$ cat src/rtl/control_fsm_pkg.sv
//------------------------------------------------------------------------------
// Module  : control_fsm_pkg
// Brief   : Shared control encodings: state codes, ALUOp values, opcodes.
// Revision: 1.0 - initial release
//------------------------------------------------------------------------------
`default_nettype none

package control_fsm_pkg;

    typedef enum logic [3:0] {
        S_FETCH    = 4'd0,
        S_DECODE   = 4'd1,
        S_MEMADR   = 4'd2,
        S_MEMREAD  = 4'd3,
        S_MEMWB    = 4'd4,
        S_MEMWRITE = 4'd5,
        S_EXECR    = 4'd6,
        S_EXECI    = 4'd7,
        S_ALUWB    = 4'd8,
        S_BEQ      = 4'd9,
        S_JAL      = 4'd10
    } state_t;

    localparam logic [1:0] C_ALUOP_ADD   = 2'b00;
    localparam logic [1:0] C_ALUOP_SUB   = 2'b01;
    localparam logic [1:0] C_ALUOP_FUNCT = 2'b10;

    localparam logic [6:0] C_OP_LOAD   = 7'b0000011;
    localparam logic [6:0] C_OP_STORE  = 7'b0100011;
    localparam logic [6:0] C_OP_RTYPE  = 7'b0110011;
    localparam logic [6:0] C_OP_ITYPE  = 7'b0010011;
    localparam logic [6:0] C_OP_BRANCH = 7'b1100011;
    localparam logic [6:0] C_OP_JAL    = 7'b1101111;

endpackage

`default_nettype wire

$ cat src/rtl/control_fsm.sv
//------------------------------------------------------------------------------
// Module  : control_fsm
// Brief   : Multicycle RISC-V main control FSM with fetch counter.
// Revision: 1.0 - initial release
//------------------------------------------------------------------------------
`default_nettype none

module control_fsm
    import control_fsm_pkg::*;
#(
    parameter int CNT_W = 32
) (
    input  logic             clk,
    input  logic             reset,
    input  logic [6:0]       op,
    input  logic             zero,
    input  logic             mem_ready,
    output logic [1:0]       ALUOp,
    output logic [1:0]       ALUSrcA,
    output logic [1:0]       ALUSrcB,
    output logic [1:0]       ResultSrc,
    output logic             AdrSrc,
    output logic             IRWrite,
    output logic             RegWrite,
    output logic             MemWrite,
    output logic             PCWrite,
    output logic             illegal,
    output logic [3:0]       state,
    output logic [CNT_W-1:0] fetch_count
);

    state_t           r_state;
    state_t           w_next;
    logic             w_irwrite;
    logic             w_regwrite;
    logic             w_memwrite;
    logic             w_pcupdate;
    logic             w_branch;
    logic             w_illegal;
    logic [CNT_W-1:0] r_fetch_count;

    always_ff @(posedge clk or posedge reset) begin
        if (reset) begin
            r_state       <= S_FETCH;
            r_fetch_count <= '0;
        end else begin
            r_state <= w_next;
            if (w_irwrite)
                r_fetch_count <= r_fetch_count + 1'b1;
        end
    end

    always_comb begin
        w_next     = S_FETCH;
        AdrSrc     = 1'b0;
        ALUSrcA    = 2'b00;
        ALUSrcB    = 2'b00;
        ResultSrc  = 2'b00;
        ALUOp      = C_ALUOP_ADD;
        w_irwrite  = 1'b0;
        w_regwrite = 1'b0;
        w_memwrite = 1'b0;
        w_pcupdate = 1'b0;
        w_branch   = 1'b0;
        w_illegal  = 1'b0;
        case (r_state)
            S_FETCH: begin
                ALUSrcB    = 2'b10;
                ResultSrc  = 2'b10;
                w_irwrite  = mem_ready;
                w_pcupdate = mem_ready;
                w_next     = mem_ready ? S_DECODE : S_FETCH;
            end
            S_DECODE: begin
                ALUSrcA = 2'b01;
                ALUSrcB = 2'b01;
                case (op)
                    C_OP_LOAD,
                    C_OP_STORE:  w_next = S_MEMADR;
                    C_OP_RTYPE:  w_next = S_EXECR;
                    C_OP_ITYPE:  w_next = S_EXECI;
                    C_OP_BRANCH: w_next = S_BEQ;
                    C_OP_JAL:    w_next = S_JAL;
                    default: begin
                        w_next    = S_FETCH;
                        w_illegal = 1'b1;
                    end
                endcase
            end
            S_MEMADR: begin
                ALUSrcA = 2'b10;
                ALUSrcB = 2'b01;
                // op[5] separates stores from loads
                w_next  = op[5] ? S_MEMWRITE : S_MEMREAD;
            end
            S_MEMREAD: begin
                AdrSrc = 1'b1;
                w_next = mem_ready ? S_MEMWB : S_MEMREAD;
            end
            S_MEMWB: begin
                ResultSrc  = 2'b01;
                w_regwrite = 1'b1;
            end
            S_MEMWRITE: begin
                AdrSrc     = 1'b1;
                w_memwrite = 1'b1;
                w_next     = mem_ready ? S_FETCH : S_MEMWRITE;
            end
            S_EXECR: begin
                ALUSrcA = 2'b10;
                ALUOp   = C_ALUOP_FUNCT;
                w_next  = S_ALUWB;
            end
            S_EXECI: begin
                ALUSrcA = 2'b10;
                ALUSrcB = 2'b01;
                ALUOp   = C_ALUOP_FUNCT;
                w_next  = S_ALUWB;
            end
            S_ALUWB: begin
                w_regwrite = 1'b1;
            end
            S_BEQ: begin
                ALUSrcA  = 2'b10;
                ALUOp    = C_ALUOP_SUB;
                w_branch = 1'b1;
            end
            S_JAL: begin
                ALUSrcA    = 2'b01;
                ALUSrcB    = 2'b10;
                w_pcupdate = 1'b1;
                w_next     = S_ALUWB;
            end
            default: w_next = S_FETCH;
        endcase
    end

    // Strobes are suppressed while reset is held so no side effect escapes
    assign IRWrite     = ~reset & w_irwrite;
    assign RegWrite    = ~reset & w_regwrite;
    assign MemWrite    = ~reset & w_memwrite;
    assign PCWrite     = ~reset & (w_pcupdate | (w_branch & zero));
    assign illegal     = ~reset & w_illegal;
    assign state       = r_state;
    assign fetch_count = r_fetch_count;

endmodule

`default_nettype wire
$ cat config.mk
export PLATFORM = asap7
export DESIGN_NAME = control_fsm
export DESIGN_NICKNAME = d
export VERILOG_FILES = /design/src/rtl/control_fsm_pkg.sv /design/src/rtl/control_fsm.sv
export SDC_FILE = /design/constraint.sdc
export NUM_CORES = 1
export LEC_CHECK = 0
export BUFFER_PORTS_ARGS = -buffer_cell BUFx2_ASAP7_75t_R
export CAP_MARGIN = 20
export CORE_ASPECT_RATIO = 0.6
export CORE_MARGIN = 1.2
export CORE_UTILIZATION = 40
export CORNER = TC
export CTS_CLUSTER_DIAMETER = 5
export DETAILED_ROUTE_END_ITERATION = 10
export GPL_TIMING_DRIVEN = 0
export PLACE_DENSITY = 0.76
export SLEW_MARGIN = 5
export SYNTH_ARGS = -nofsm -noshare
export SYNTH_HDL_FRONTEND = slang
export SYNTH_SLANG_ARGS = --single-unit
$ cat constraint.sdc
# times in ps, capacitances in fF
create_clock -name clk -period 280 [get_ports clk]
set_input_delay 0 -clock clk [delete_from_list [all_inputs] [get_ports clk]]
set_output_delay 0 -clock clk [all_outputs]
set_load 5 [all_outputs]
==> results.toml, run 1 <==
[finish]
drive_gt1_frac = 0.380
final_common_cell = "BUFx2"
syn_to_final_growth_pct = 30.0
final_cell_mix = "68 x BUFx2, 38 x INVx1, 36 x DFFASRHQNx1, 36 x TIEHIx1, 22 x XNOR2x1"
fin_util = 0.547
nNetsFinal = 364
antenna_cells = 0
finalNonFillerCells = 403
final_area_um2 = 43.0

[critical_path]
worstSetupPathType = "flip-flop to flip-flop"
endpoint_kind = "flip-flop"
timing.reg2reg.setup_slack_ps = 5
critPathTopFamily = "simple AND/OR/NAND/NOR gates"
cp_slowest_stage_delay_ps = 77
critical_path.max_fanout = 7
cp_cell_sequence = "OR3x1 > OR4x1 > OR5x1 > XNOR2x1"
cp_data_required_time_ps = 317
startpoint = "fetch_count[7]$_DFFE_PP0P_"
crit_end = "fetch_count[27]$_DFFE_PP0P_"
start_kind = "flip-flop"
r2r-end = "fetch_count[27]$_DFFE_PP0P_"
r2r_cells = 4
cp_num_buf_inv = 0
cp.arrival_ps = 312
rr_startpoint = "fetch_count[7]$_DFFE_PP0P_"
crit_slowest_cell = "DFFASRHQNx1"
cp.depth = 4

[routing]
avgViaCountPerCell = 6.46
drtAntennaViolNets = 0
drc = 0
dr.pass1.iters = 3
avgRoutedWirePerCell_um = 1.78
dr_wl_m4_um = 108
wl_m2_um = 271
vias = 2603
wl_um = 719
initialDrtViolationCount = 70
wl_m3_um = 310

[timing]
period_needed_ps = 275
rsz0062_at_grt = "no"
hold_ws_ps = -0.226
timing.fmax_mhz = 3630
slew-limit-headroom = 0.813
fin_skew_ps = 3.70
final_max_slew_viol_count = 0
setup_viol = 0
worst_pin_slew_ps = 59.9
hold_violations = 1
finalCritPeriodShare = 0.983

[die]
start_util = 0.420
die_w_um = 14.1
ios = 61
design.core.area_um2 = 78.7
num_rows = 25
die_area_um2 = 134
dieHeight_um = 9.45

[placed_design]
hpwl_um = 569
gp_congestion = 0.571
portBuffers = 60
placedCellCount = 380
dpl_cell_area_um2 = 40.8

[clock_tree]
cts_tree = "built"
clk_pin_slew_worst_paths_ps = 20
cts.path.max_buffers = 2
root_buffer = "BUFx4"
clkLatencyLatePin_ps = 55
h-tree-depth = 2
cts_inserted_buffers = 5
clock_sinks = 36

[logic_synthesis]
yosys_warnings = 1
ys_seq_area_frac = 0.412
avgSynthCellArea_um2 = 0.141
yosys_register_bits = 36
synthCells = 234
syn-cell-area_um2 = 33.1
yosysUniqueCellTypes = 24

[min_path]
hold_class = "input port to asynchronous set/reset pin"

[global_route]
grt_max_degree = 32
grtUsagem3 = 0.117
grt_pass1_wl_mm = 1.16
track_usage = 0.0676
gr-total-overflow = 0
top_usage_layer = "M2"
grt_pass1_vias = 2448
grtUsagem4 = 0.0258
use_m2 = 0.169

[power_and_ir_drop]
p_total_mw = 0.454
p_leak_nw = 36.3
irDropWorstVdd_mv = 3.32
powerDensity_nw_per_um2 = 10600

[run_status]
status = "finished, violations left"
failed_checks = "hold timing"

[job]
cap_violations = 0
## layer usage
metal | vias up | part of all wire
M6 | 0 | 0
M7 | - | 0
M4 | 39 | 0.15
M3 | 222 | 0.43
M1 | 967 | -
M2 | 1375 | 0.38
M5 | 0 | 0.040
## worst register-to-register path, stage delays in order (launching register included)
cell,delay [ps]
DFFASRHQNx1,77
OR3x1,49
OR4x1,58
OR5x1,59
XNOR2x1,14
## flip-flops by register name, summed over array words and instances (netlist names)
register / count
state: 4
fetch_count: 32
## through the flow
| stage | TNS [ps] | hold slack (ps) | setup WS (ps) |
|---|---|---|---|
| finish | 0 | -0.226 | 4.78 |
| detailed placement | -2.08 | 12.5 | -2.08 |
| floorplan | 0 | 19.1 | 11.7 |
| CTS | 0 | 0.174 | 1.76 |
| global route | 0 | 0.809 | 0.157 |
| global placement | 0 | 41.3 | 0.776 |
## kinds of logic (layout without fill, tap and decap cells)
group	after synthesis	count (layout)	synth area share
AND/OR/NAND/NOR	94	94	0.279
buffers and inverters	49	133	0.0775
flip-flops	36	36	0.412
XOR/XNOR	33	33	0.170
AO/OA/AOI/OAI	21	21	0.0604
other	1	36	0.00132
## synth_stat cells
master	number	area [um2]
NAND2x2	1	0.146
OA211x2	4	0.467
XNOR2x2	10	1.60
OR2x2	6	0.525
DFFASRHQNx1	36	13.6
OR4x2	1	0.117
OR5x1	9	1.05
TIEHIx1	1	0.0437
NAND2x1	1	0.0875
NOR2x1	8	0.700
AO21x1	14	1.22
BUFx2	5	0.365
INVx1	41	1.79
OR4x1	21	2.14
OR3x1	12	1.05
BUFx6f	2	0.292
XOR2x2	1	0.160
BUFx4f	1	0.117
AND4x1	10	1.02
AND5x2	1	0.292
OA21x2	3	0.306
AND2x2	12	1.05
XNOR2x1	22	3.85
AND3x1	12	1.05
## where the power goes
part | total (mW) | internal (mW) | switching, mW
Clock | 0.0983 | 0.0507 | 0.0475
Combinational | 0.202 | 0.0853 | 0.116
Sequential | 0.154 | 0.133 | 0.0213
Total | 0.454 | 0.269 | 0.185
## cell type report
cell class / count / area [um2]
buffer: 8 / 0.875
clock buffer: 7 / 0.787
fill: 434 / 35.7
inverter: 41 / 1.84
multi-input combinational: 148 / 16.8
sequential: 36 / 13.6
tap: 50 / 1.46
tie: 36 / 1.57
timing repair buffer: 77 / 6.02
## worst min path at each step
stage | start | to | slack [ps] | depth (start not counted)
global placement | op[4] | state[2]$_DFF_PP0_ | 41 | 3
global route | reset | fetch_count[26]$_DFFE_PP0P_ | 0.8 | 5
floorplan | op[4] | state[2]$_DFF_PP0_ | 19 | 2
CTS | reset | fetch_count[26]$_DFFE_PP0P_ | 0.2 | 5
detailed placement | reset | fetch_count[31]$_DFFE_PP0P_ | 13 | 2
finish | reset | fetch_count[26]$_DFFE_PP0P_ | -0.2 | 5
## timing repair
action / 4_1_cts / 5_1_grt
setup buffers: 3 / 7
gates resized for setup: 3 / 4
hold endpoints to repair: 37 / 0
hold buffers: 6 / 0
setup endpoints to repair: 4 / 7
Note: power is estimated with default switching activity, not from simulation.
==> inputs of run 2 (changes only) <==
- clock period: 280 -> 340 ps (I/O delays scaled with it)
==> run 2 against run 1 <==
  * The run still ends with hold timing unresolved
  * Register-to-register slack gained 54 ps
  * Non-clock buffer count shrank 10
  * Flip-flop and latch count is the same
  * Sequential share of layout area grew 0.77 points
  * Total power shrank 20%
  * First-iteration DRC count shrank 5.7%
  * Largest power group unchanged
  * Highest routed layer unchanged
  * Global-route usage is essentially flat
  * Cell count shrank 2.5%
==> results.toml, run 2 (synthesis results as in run 1) <==
[run_status]
status = "finished, violations left"
failed_checks = "hold timing"

[critical_path]
cp_data_required_time_ps = 340
cp_num_buf_inv = 2
endpoint_kind = "output pin"
start_kind = "flip-flop"
crit_slowest_cell = "DFFASRHQNx1"
cp_slowest_stage_delay_ps = 77
critPathTopFamily = "simple AND/OR/NAND/NOR gates"
cp.arrival_ps = 282
cp_cell_sequence = "INVx1 > AND4x1 > AND4x1 > BUFx2"
worstSetupPathType = "flip-flop to output pin"
crit_path_frequent_cell = "AND4x1"
critical_path.max_fanout = 7

[timing]
slew-limit-headroom = 0.823
finalCritPeriodShare = 0.830
final_max_slew_viol_count = 0
worst_pin_slew_ps = 56.7
rsz0062_at_grt = "no"
setup_viol = 0
timing.fmax_mhz = 3540
fin_tns_setup_ps = 0
fin_skew_ps = 3.60
hold_violations = 1
period_needed_ps = 282
hold_ws_ps = -1.17

[die]
dieHeight_um = 9.45
num_rows = 25
die_w_um = 14.1
start_util = 0.420
ios = 61
die_area_um2 = 134
design.core.area_um2 = 78.7

[clock_tree]
cts_inserted_buffers = 5
clkLatencyLatePin_ps = 56
clk_pin_slew_worst_paths_ps = 21
clock_sinks = 36
cts.path.max_buffers = 2
cts_setup_buffers = 0
cts_tree = "built"
h-tree-depth = 2
root_buffer = "BUFx4"

[routing]
vias = 2596
dr_wl_m4_um = 98
wl_m3_um = 307
wl_m2_um = 282
initialDrtViolationCount = 66
avgRoutedWirePerCell_um = 1.83
avgViaCountPerCell = 6.61
dr.pass1.iters = 3
drtAntennaViolNets = 0
drc = 0
wl_um = 718

[placed_design]
placedCellCount = 380
portBuffers = 60
gp_congestion = 0.571
hpwl_um = 569

[global_route]
track_usage = 0.0674
gr-total-overflow = 0
grt_pass1_wl_mm = 1.16
grt_pass1_vias = 2438
grt_max_degree = 32

[finish]
syn_to_final_growth_pct = 27.0
final_cell_mix = "72 x BUFx2, 40 x INVx1, 36 x DFFASRHQNx1, 36 x TIEHIx1, 22 x XNOR2x1"
finalNonFillerCells = 393
largest_reg_flops = 32
drive_gt1_frac = 0.356
nNetsFinal = 354
antenna_cells = 0
final_common_cell = "BUFx2"

[power_and_ir_drop]
p_leak_nw = 34.2
irDropWorstVdd_mv = 2.65
powerDensity_nw_per_um2 = 8710

[min_path]
hold_class = "input port to asynchronous set/reset pin"

[job]
cap_violations = 0
run 2: what timing repair did:
action,CTS,global route
resized for setup,0,0
endpoints found under the hold margin,37,0
hold buffers,6,0
run 2: final cells by class:
| type | instances | area (um2) |
|---|---|---|
| Buffer | 8 | 0.773 |
| Timing Repair Buffer | 67 | 5.13 |
| Sequential cell | 36 | 13.6 |
| Clock buffer | 7 | 0.787 |
| Inverter | 41 | 1.81 |
| Multi-Input combinational cell | 148 | 16.8 |
| Fill cell | 435 | 36.7 |
| Tap cell | 50 | 1.46 |
| Tie cell | 36 | 1.57 |
run 2: final timing paths:
check                           slack [ps]                           to  cells after the start                   startpoint
worst max-delay path                    58                      illegal                      4           state[0]$_DFF_PP0_
worst min-delay path                    -1  fetch_count[26]$_DFFE_PP0P_                      5                        reset
worst max register to register          59  fetch_count[27]$_DFFE_PP0P_                      4  fetch_count[16]$_DFFE_PP0P_
worst min register to register          67  fetch_count[31]$_DFFE_PP0P_                      2  fetch_count[31]$_DFFE_PP0P_
max in group asynchronous              314  fetch_count[18]$_DFFE_PP0P_                      5                        reset
min in group clk                         5           state[2]$_DFF_PP0_                      5                        op[6]
run 2: stage by stage:
step	hold slack [ps]	setup WS (ps)	power, mW	cell area (um2)	utilization
finish	-1.17	57.7	0.366	42.0	0.534
global route	0.809	49.6	0.379	42.0	0.534
CTS	0.174	57.7	0.367	42.0	0.534
detailed placement	12.5	57.9	0.286	40.8	0.518
global placement	41.3	60.8	0.283	40.5	0.514
floorplan	19.1	71.7	0.247	34.6	-
run 2: per-layer routing:
layer  GRT usage  share of wire
M7             0              0
M6             0              0
M5        0.0202          0.040
M4        0.0258           0.14
M3         0.117           0.43
M2         0.169           0.39
run 2: worst reg2reg max path, delay by kind of cell, from the launching register on:
kind | cells | stage delay [ps]
DFF | 1 | 80
xor gates and xnor gates | 1 | 14
and+or+nand+nor | 3 | 169
run 2: power breakdown:
group / total [mW] / switching, mW / internal (mW)
Combinational: 0.156 / 0.0933 / 0.0628
Sequential: 0.128 / 0.0184 / 0.110
Clock: 0.0817 / 0.0399 / 0.0418
==> inputs of run 3 (changes only) <==
- ABC_AREA: default -> 1
- PLACE_DENSITY: 0.76 -> 0.77
- clock period: 340 -> 250 ps (I/O delays scaled with it)
==> run 3 against run 2 <==
  * The run ends with setup timing unresolved
  * Core utilization increased by 5.7 points
  * Combinational power increased by 130%
  * Flip-flop and latch count unchanged
  * First-iteration DRC count is 44% lower
  * Clock skew fell by 0.22 ps
  * Critical path type unchanged
  * Critical endpoint is now PCWrite
  * Largest cell class unchanged
==> results.toml, run 3 <==
[finish]
finalNonFillerCells = 522
final_cell_mix = "60 x BUFx2, 56 x NOR2x1, 51 x BUFx3"
nNetsFinal = 481
largest_reg_flops = 32
final_area_um2 = 54.4
drive_gt1_frac = 0.438
antenna_cells = 0
syn_to_final_growth_pct = 40.3
final_common_cell = "BUFx2"
fin_util = 0.591

[timing]
worst_pin_slew_ps = 106
setup_viol = 31
rsz0062_at_grt = "yes"
period_needed_ps = 275
fin_skew_ps = 3.38
finalCritPeriodShare = 1.10
finalWorstSetupSlack_ps = -24.8
final_max_slew_viol_count = 0
hold_violations = 0
fin_tns_setup_ps = -335
timing.fmax_mhz = 3640
slew-limit-headroom = 0.670

[global_route]
gr-total-overflow = 0
grt_max_degree = 16
track_usage = 0.0737
grt_pass1_wl_mm = 1.42
grt_pass1_vias = 2927

[min_path]
hold_class = "input port to flip-flop"
holdCritStartpoint = "op[4]"
holdPathEnd = "state[0]$_DFF_PP0_"
whs_path_depth = 5

[power_and_ir_drop]
swShare = 0.429
power.switching_mw = 0.268
p_leak_nw = 48.3
p_comb_frac = 0.560
p_clk_frac = 0.141
powerDensity_nw_per_um2 = 11500
p_seq_frac = 0.298
p_total_mw = 0.626
irDropWorstVdd_mv = 3.30
internal_power_mw = 0.357

[logic_synthesis]
synth_area_leaders = "DFFASRHQNx1 35%, NOR2x1 13%, NAND2x1 11%"
synth.top_cell.area_share = 0.352
synth_top_area_cell = "DFFASRHQNx1"
synthArstFlopShare = 1.00
avgSynthCellArea_um2 = 0.127
synthCells = 306
yosys_register_bits = 36
yosys_warnings = 1
synth_ff_type = "DFFASRHQNx1"
syn-cell-area_um2 = 38.8
ys_seq_area_frac = 0.352
synth_common_cells = "58 x NOR2x1, 51 x INVx1, 48 x NAND2x1"
yosysMostFrequentCell = "NOR2x1"
yosysUniqueCellTypes = 29

[run_status]
status = "finished, violations left"
failed_checks = "setup timing"

[critical_path]
cp.depth = 5
cp_num_buf_inv = 2
rr_startpoint = "state[2]$_DFF_PP0_"
critical_path.max_fanout = 4
critPathTopFamily = "flip-flops"
start_kind = "flip-flop"
cp.arrival_ps = 275
r2r-end = "fetch_count[28]$_DFFE_PP0P_"
crit_slowest_cell = "DFFASRHQNx1"
cp_data_required_time_ps = 250
cp_slowest_stage_delay_ps = 72
r2r_cells = 7
crit_path_frequent_cell = "BUFx3"
endpoint_kind = "output pin"
cp_cell_sequence = "BUFx3 > OR4x1 > OA211x2 > NOR2x1 > BUFx3"
timing.reg2reg.setup_slack_ps = -23
worstSetupPathType = "flip-flop to output pin"

[placed_design]
gp_congestion = 0.549
portBuffers = 59
dpl_cell_area_um2 = 46.8
placedCellCount = 456
hpwl_um = 683

[die]
start_util = 0.421
dieHeight_um = 10.0
die_area_um2 = 152
die_w_um = 15.1
num_rows = 27
design.core.area_um2 = 92.1
ios = 61

[clock_tree]
cts_inserted_buffers = 5
cts_tree = "built"
h-tree-depth = 2
cts.path.max_buffers = 2
clock_sinks = 36
root_buffer = "BUFx4"
clkLatencyLatePin_ps = 55
clk_pin_slew_worst_paths_ps = 21

[routing]
initialDrtViolationCount = 37
drtAntennaViolNets = 0
vias = 3076
avgRoutedWirePerCell_um = 1.73
wl_um = 903
avgViaCountPerCell = 5.89
drc = 0
dr.pass1.iters = 4

[job]
cap_violations = 0
## run 3: cell count changes after synthesis, moves of 7 or more
cell     before  now
XNOR2x1      22    0
AND4x1       10    1
NAND2x1       1   48
AND3x1       12   19
OR3x1        12    5
NOR2x1        8   58
OR4x1        21    3
XNOR2x2      10    0
INVx1        41   51
AO21x1       14    3
AOI21x1       0    8
OR5x1         9    0
XOR2x2        1   24
## run 3: kinds of logic (layout without fill, tap and decap cells)
kind of cell | count (synthesis) | count (layout) | share of synthesized area
and+or+nand+nor | 164 | 164 | 0.408
buffers and inverters | 60 | 187 | 0.0771
DFF | 36 | 36 | 0.352
xor gates and xnor gates | 25 | 25 | 0.104
AOI/OAI and AO/OA | 20 | 20 | 0.0583
other | 1 | 36 | 0.00113
## run 3: worst reg2reg max path, stage by stage, from the launching register on
cell         delay (ps)
DFFASRHQNx1          75
NAND2x2              31
NOR3x2               28
BUFx6f               28
NAND2x2              19
NOR2x2               20
AND2x4               25
XOR2x2               32
## run 3: layout make-up
class | count | area [um2]
Multi-Input combinational cell | 209 | 23.2
Buffer | 4 | 0.583
Inverter | 56 | 2.61
Fill cell | 496 | 37.7
Tap cell | 54 | 1.57
Tie cell | 36 | 1.57
Sequential cell | 36 | 13.6
Timing Repair Buffer | 122 | 10.7
Clock buffer | 5 | 0.510
## run 3: routing by layer
metal | vias to the layer above | global-route usage | routed length [um] | share of wire
M3 | 197 | 0.132 | 391 | 0.43
M6 | 0 | 0 | 0 | 0
M2 | 1636 | 0.187 | 386 | 0.43
M7 | - | 0 | 0 | 0
M1 | 1208 | - | - | -
M4 | 35 | 0.0236 | 97 | 0.11
M5 | 0 | 0.0163 | 27 | 0.030
## run 3: power groups by stage
| stage | Sequential, mW | Clock [mW] | Combinational (mW) |
|---|---|---|---|
| floorplan | 0.199 | 0 | 0.192 |
| global placement | 0.202 | 0 | 0.240 |
| detailed placement | 0.202 | 0 | 0.245 |
| CTS | 0.187 | 0.0908 | 0.325 |
| global route | 0.189 | 0.0956 | 0.366 |
| finish | 0.187 | 0.0885 | 0.351 |
## run 3: what timing repair did
| item | 4_1_cts | 5_1_grt |
|---|---|---|
| hold buffers | 13 | 0 |
| hold endpoints to repair | 15 | 0 |
| endpoints found under the setup margin | 37 | 37 |
| pin swaps | 14 | 17 |
| setup buffers | 34 | 14 |
| gates resized for setup | 23 | 22 |
## run 3: through the flow
stage / hold WS (ps) / setup slack, ps
finish: 2.77 / -24.8
global route: 2.99 / -32.4
CTS: 0.364 / -23.2
detailed placement: 32.1 / -35.8
global placement: 31.9 / -33.4
floorplan: 10.9 / -17.7
## run 3: worst max path at each step
| stage | startpoint | endpoint |
|---|---|---|
| after detailed placement | state[3]$_DFF_PP0_ | fetch_count[28]$_DFFE_PP0P_ |
| after global routing | state[0]$_DFF_PP0_ | ALUSrcB[0] |
| after floorplan | state[3]$_DFF_PP0_ | fetch_count[28]$_DFFE_PP0P_ |
| after global placement | state[3]$_DFF_PP0_ | fetch_count[28]$_DFFE_PP0P_ |
| after CTS | state[3]$_DFF_PP0_ | PCWrite |
| final | state[3]$_DFF_PP0_ | PCWrite |
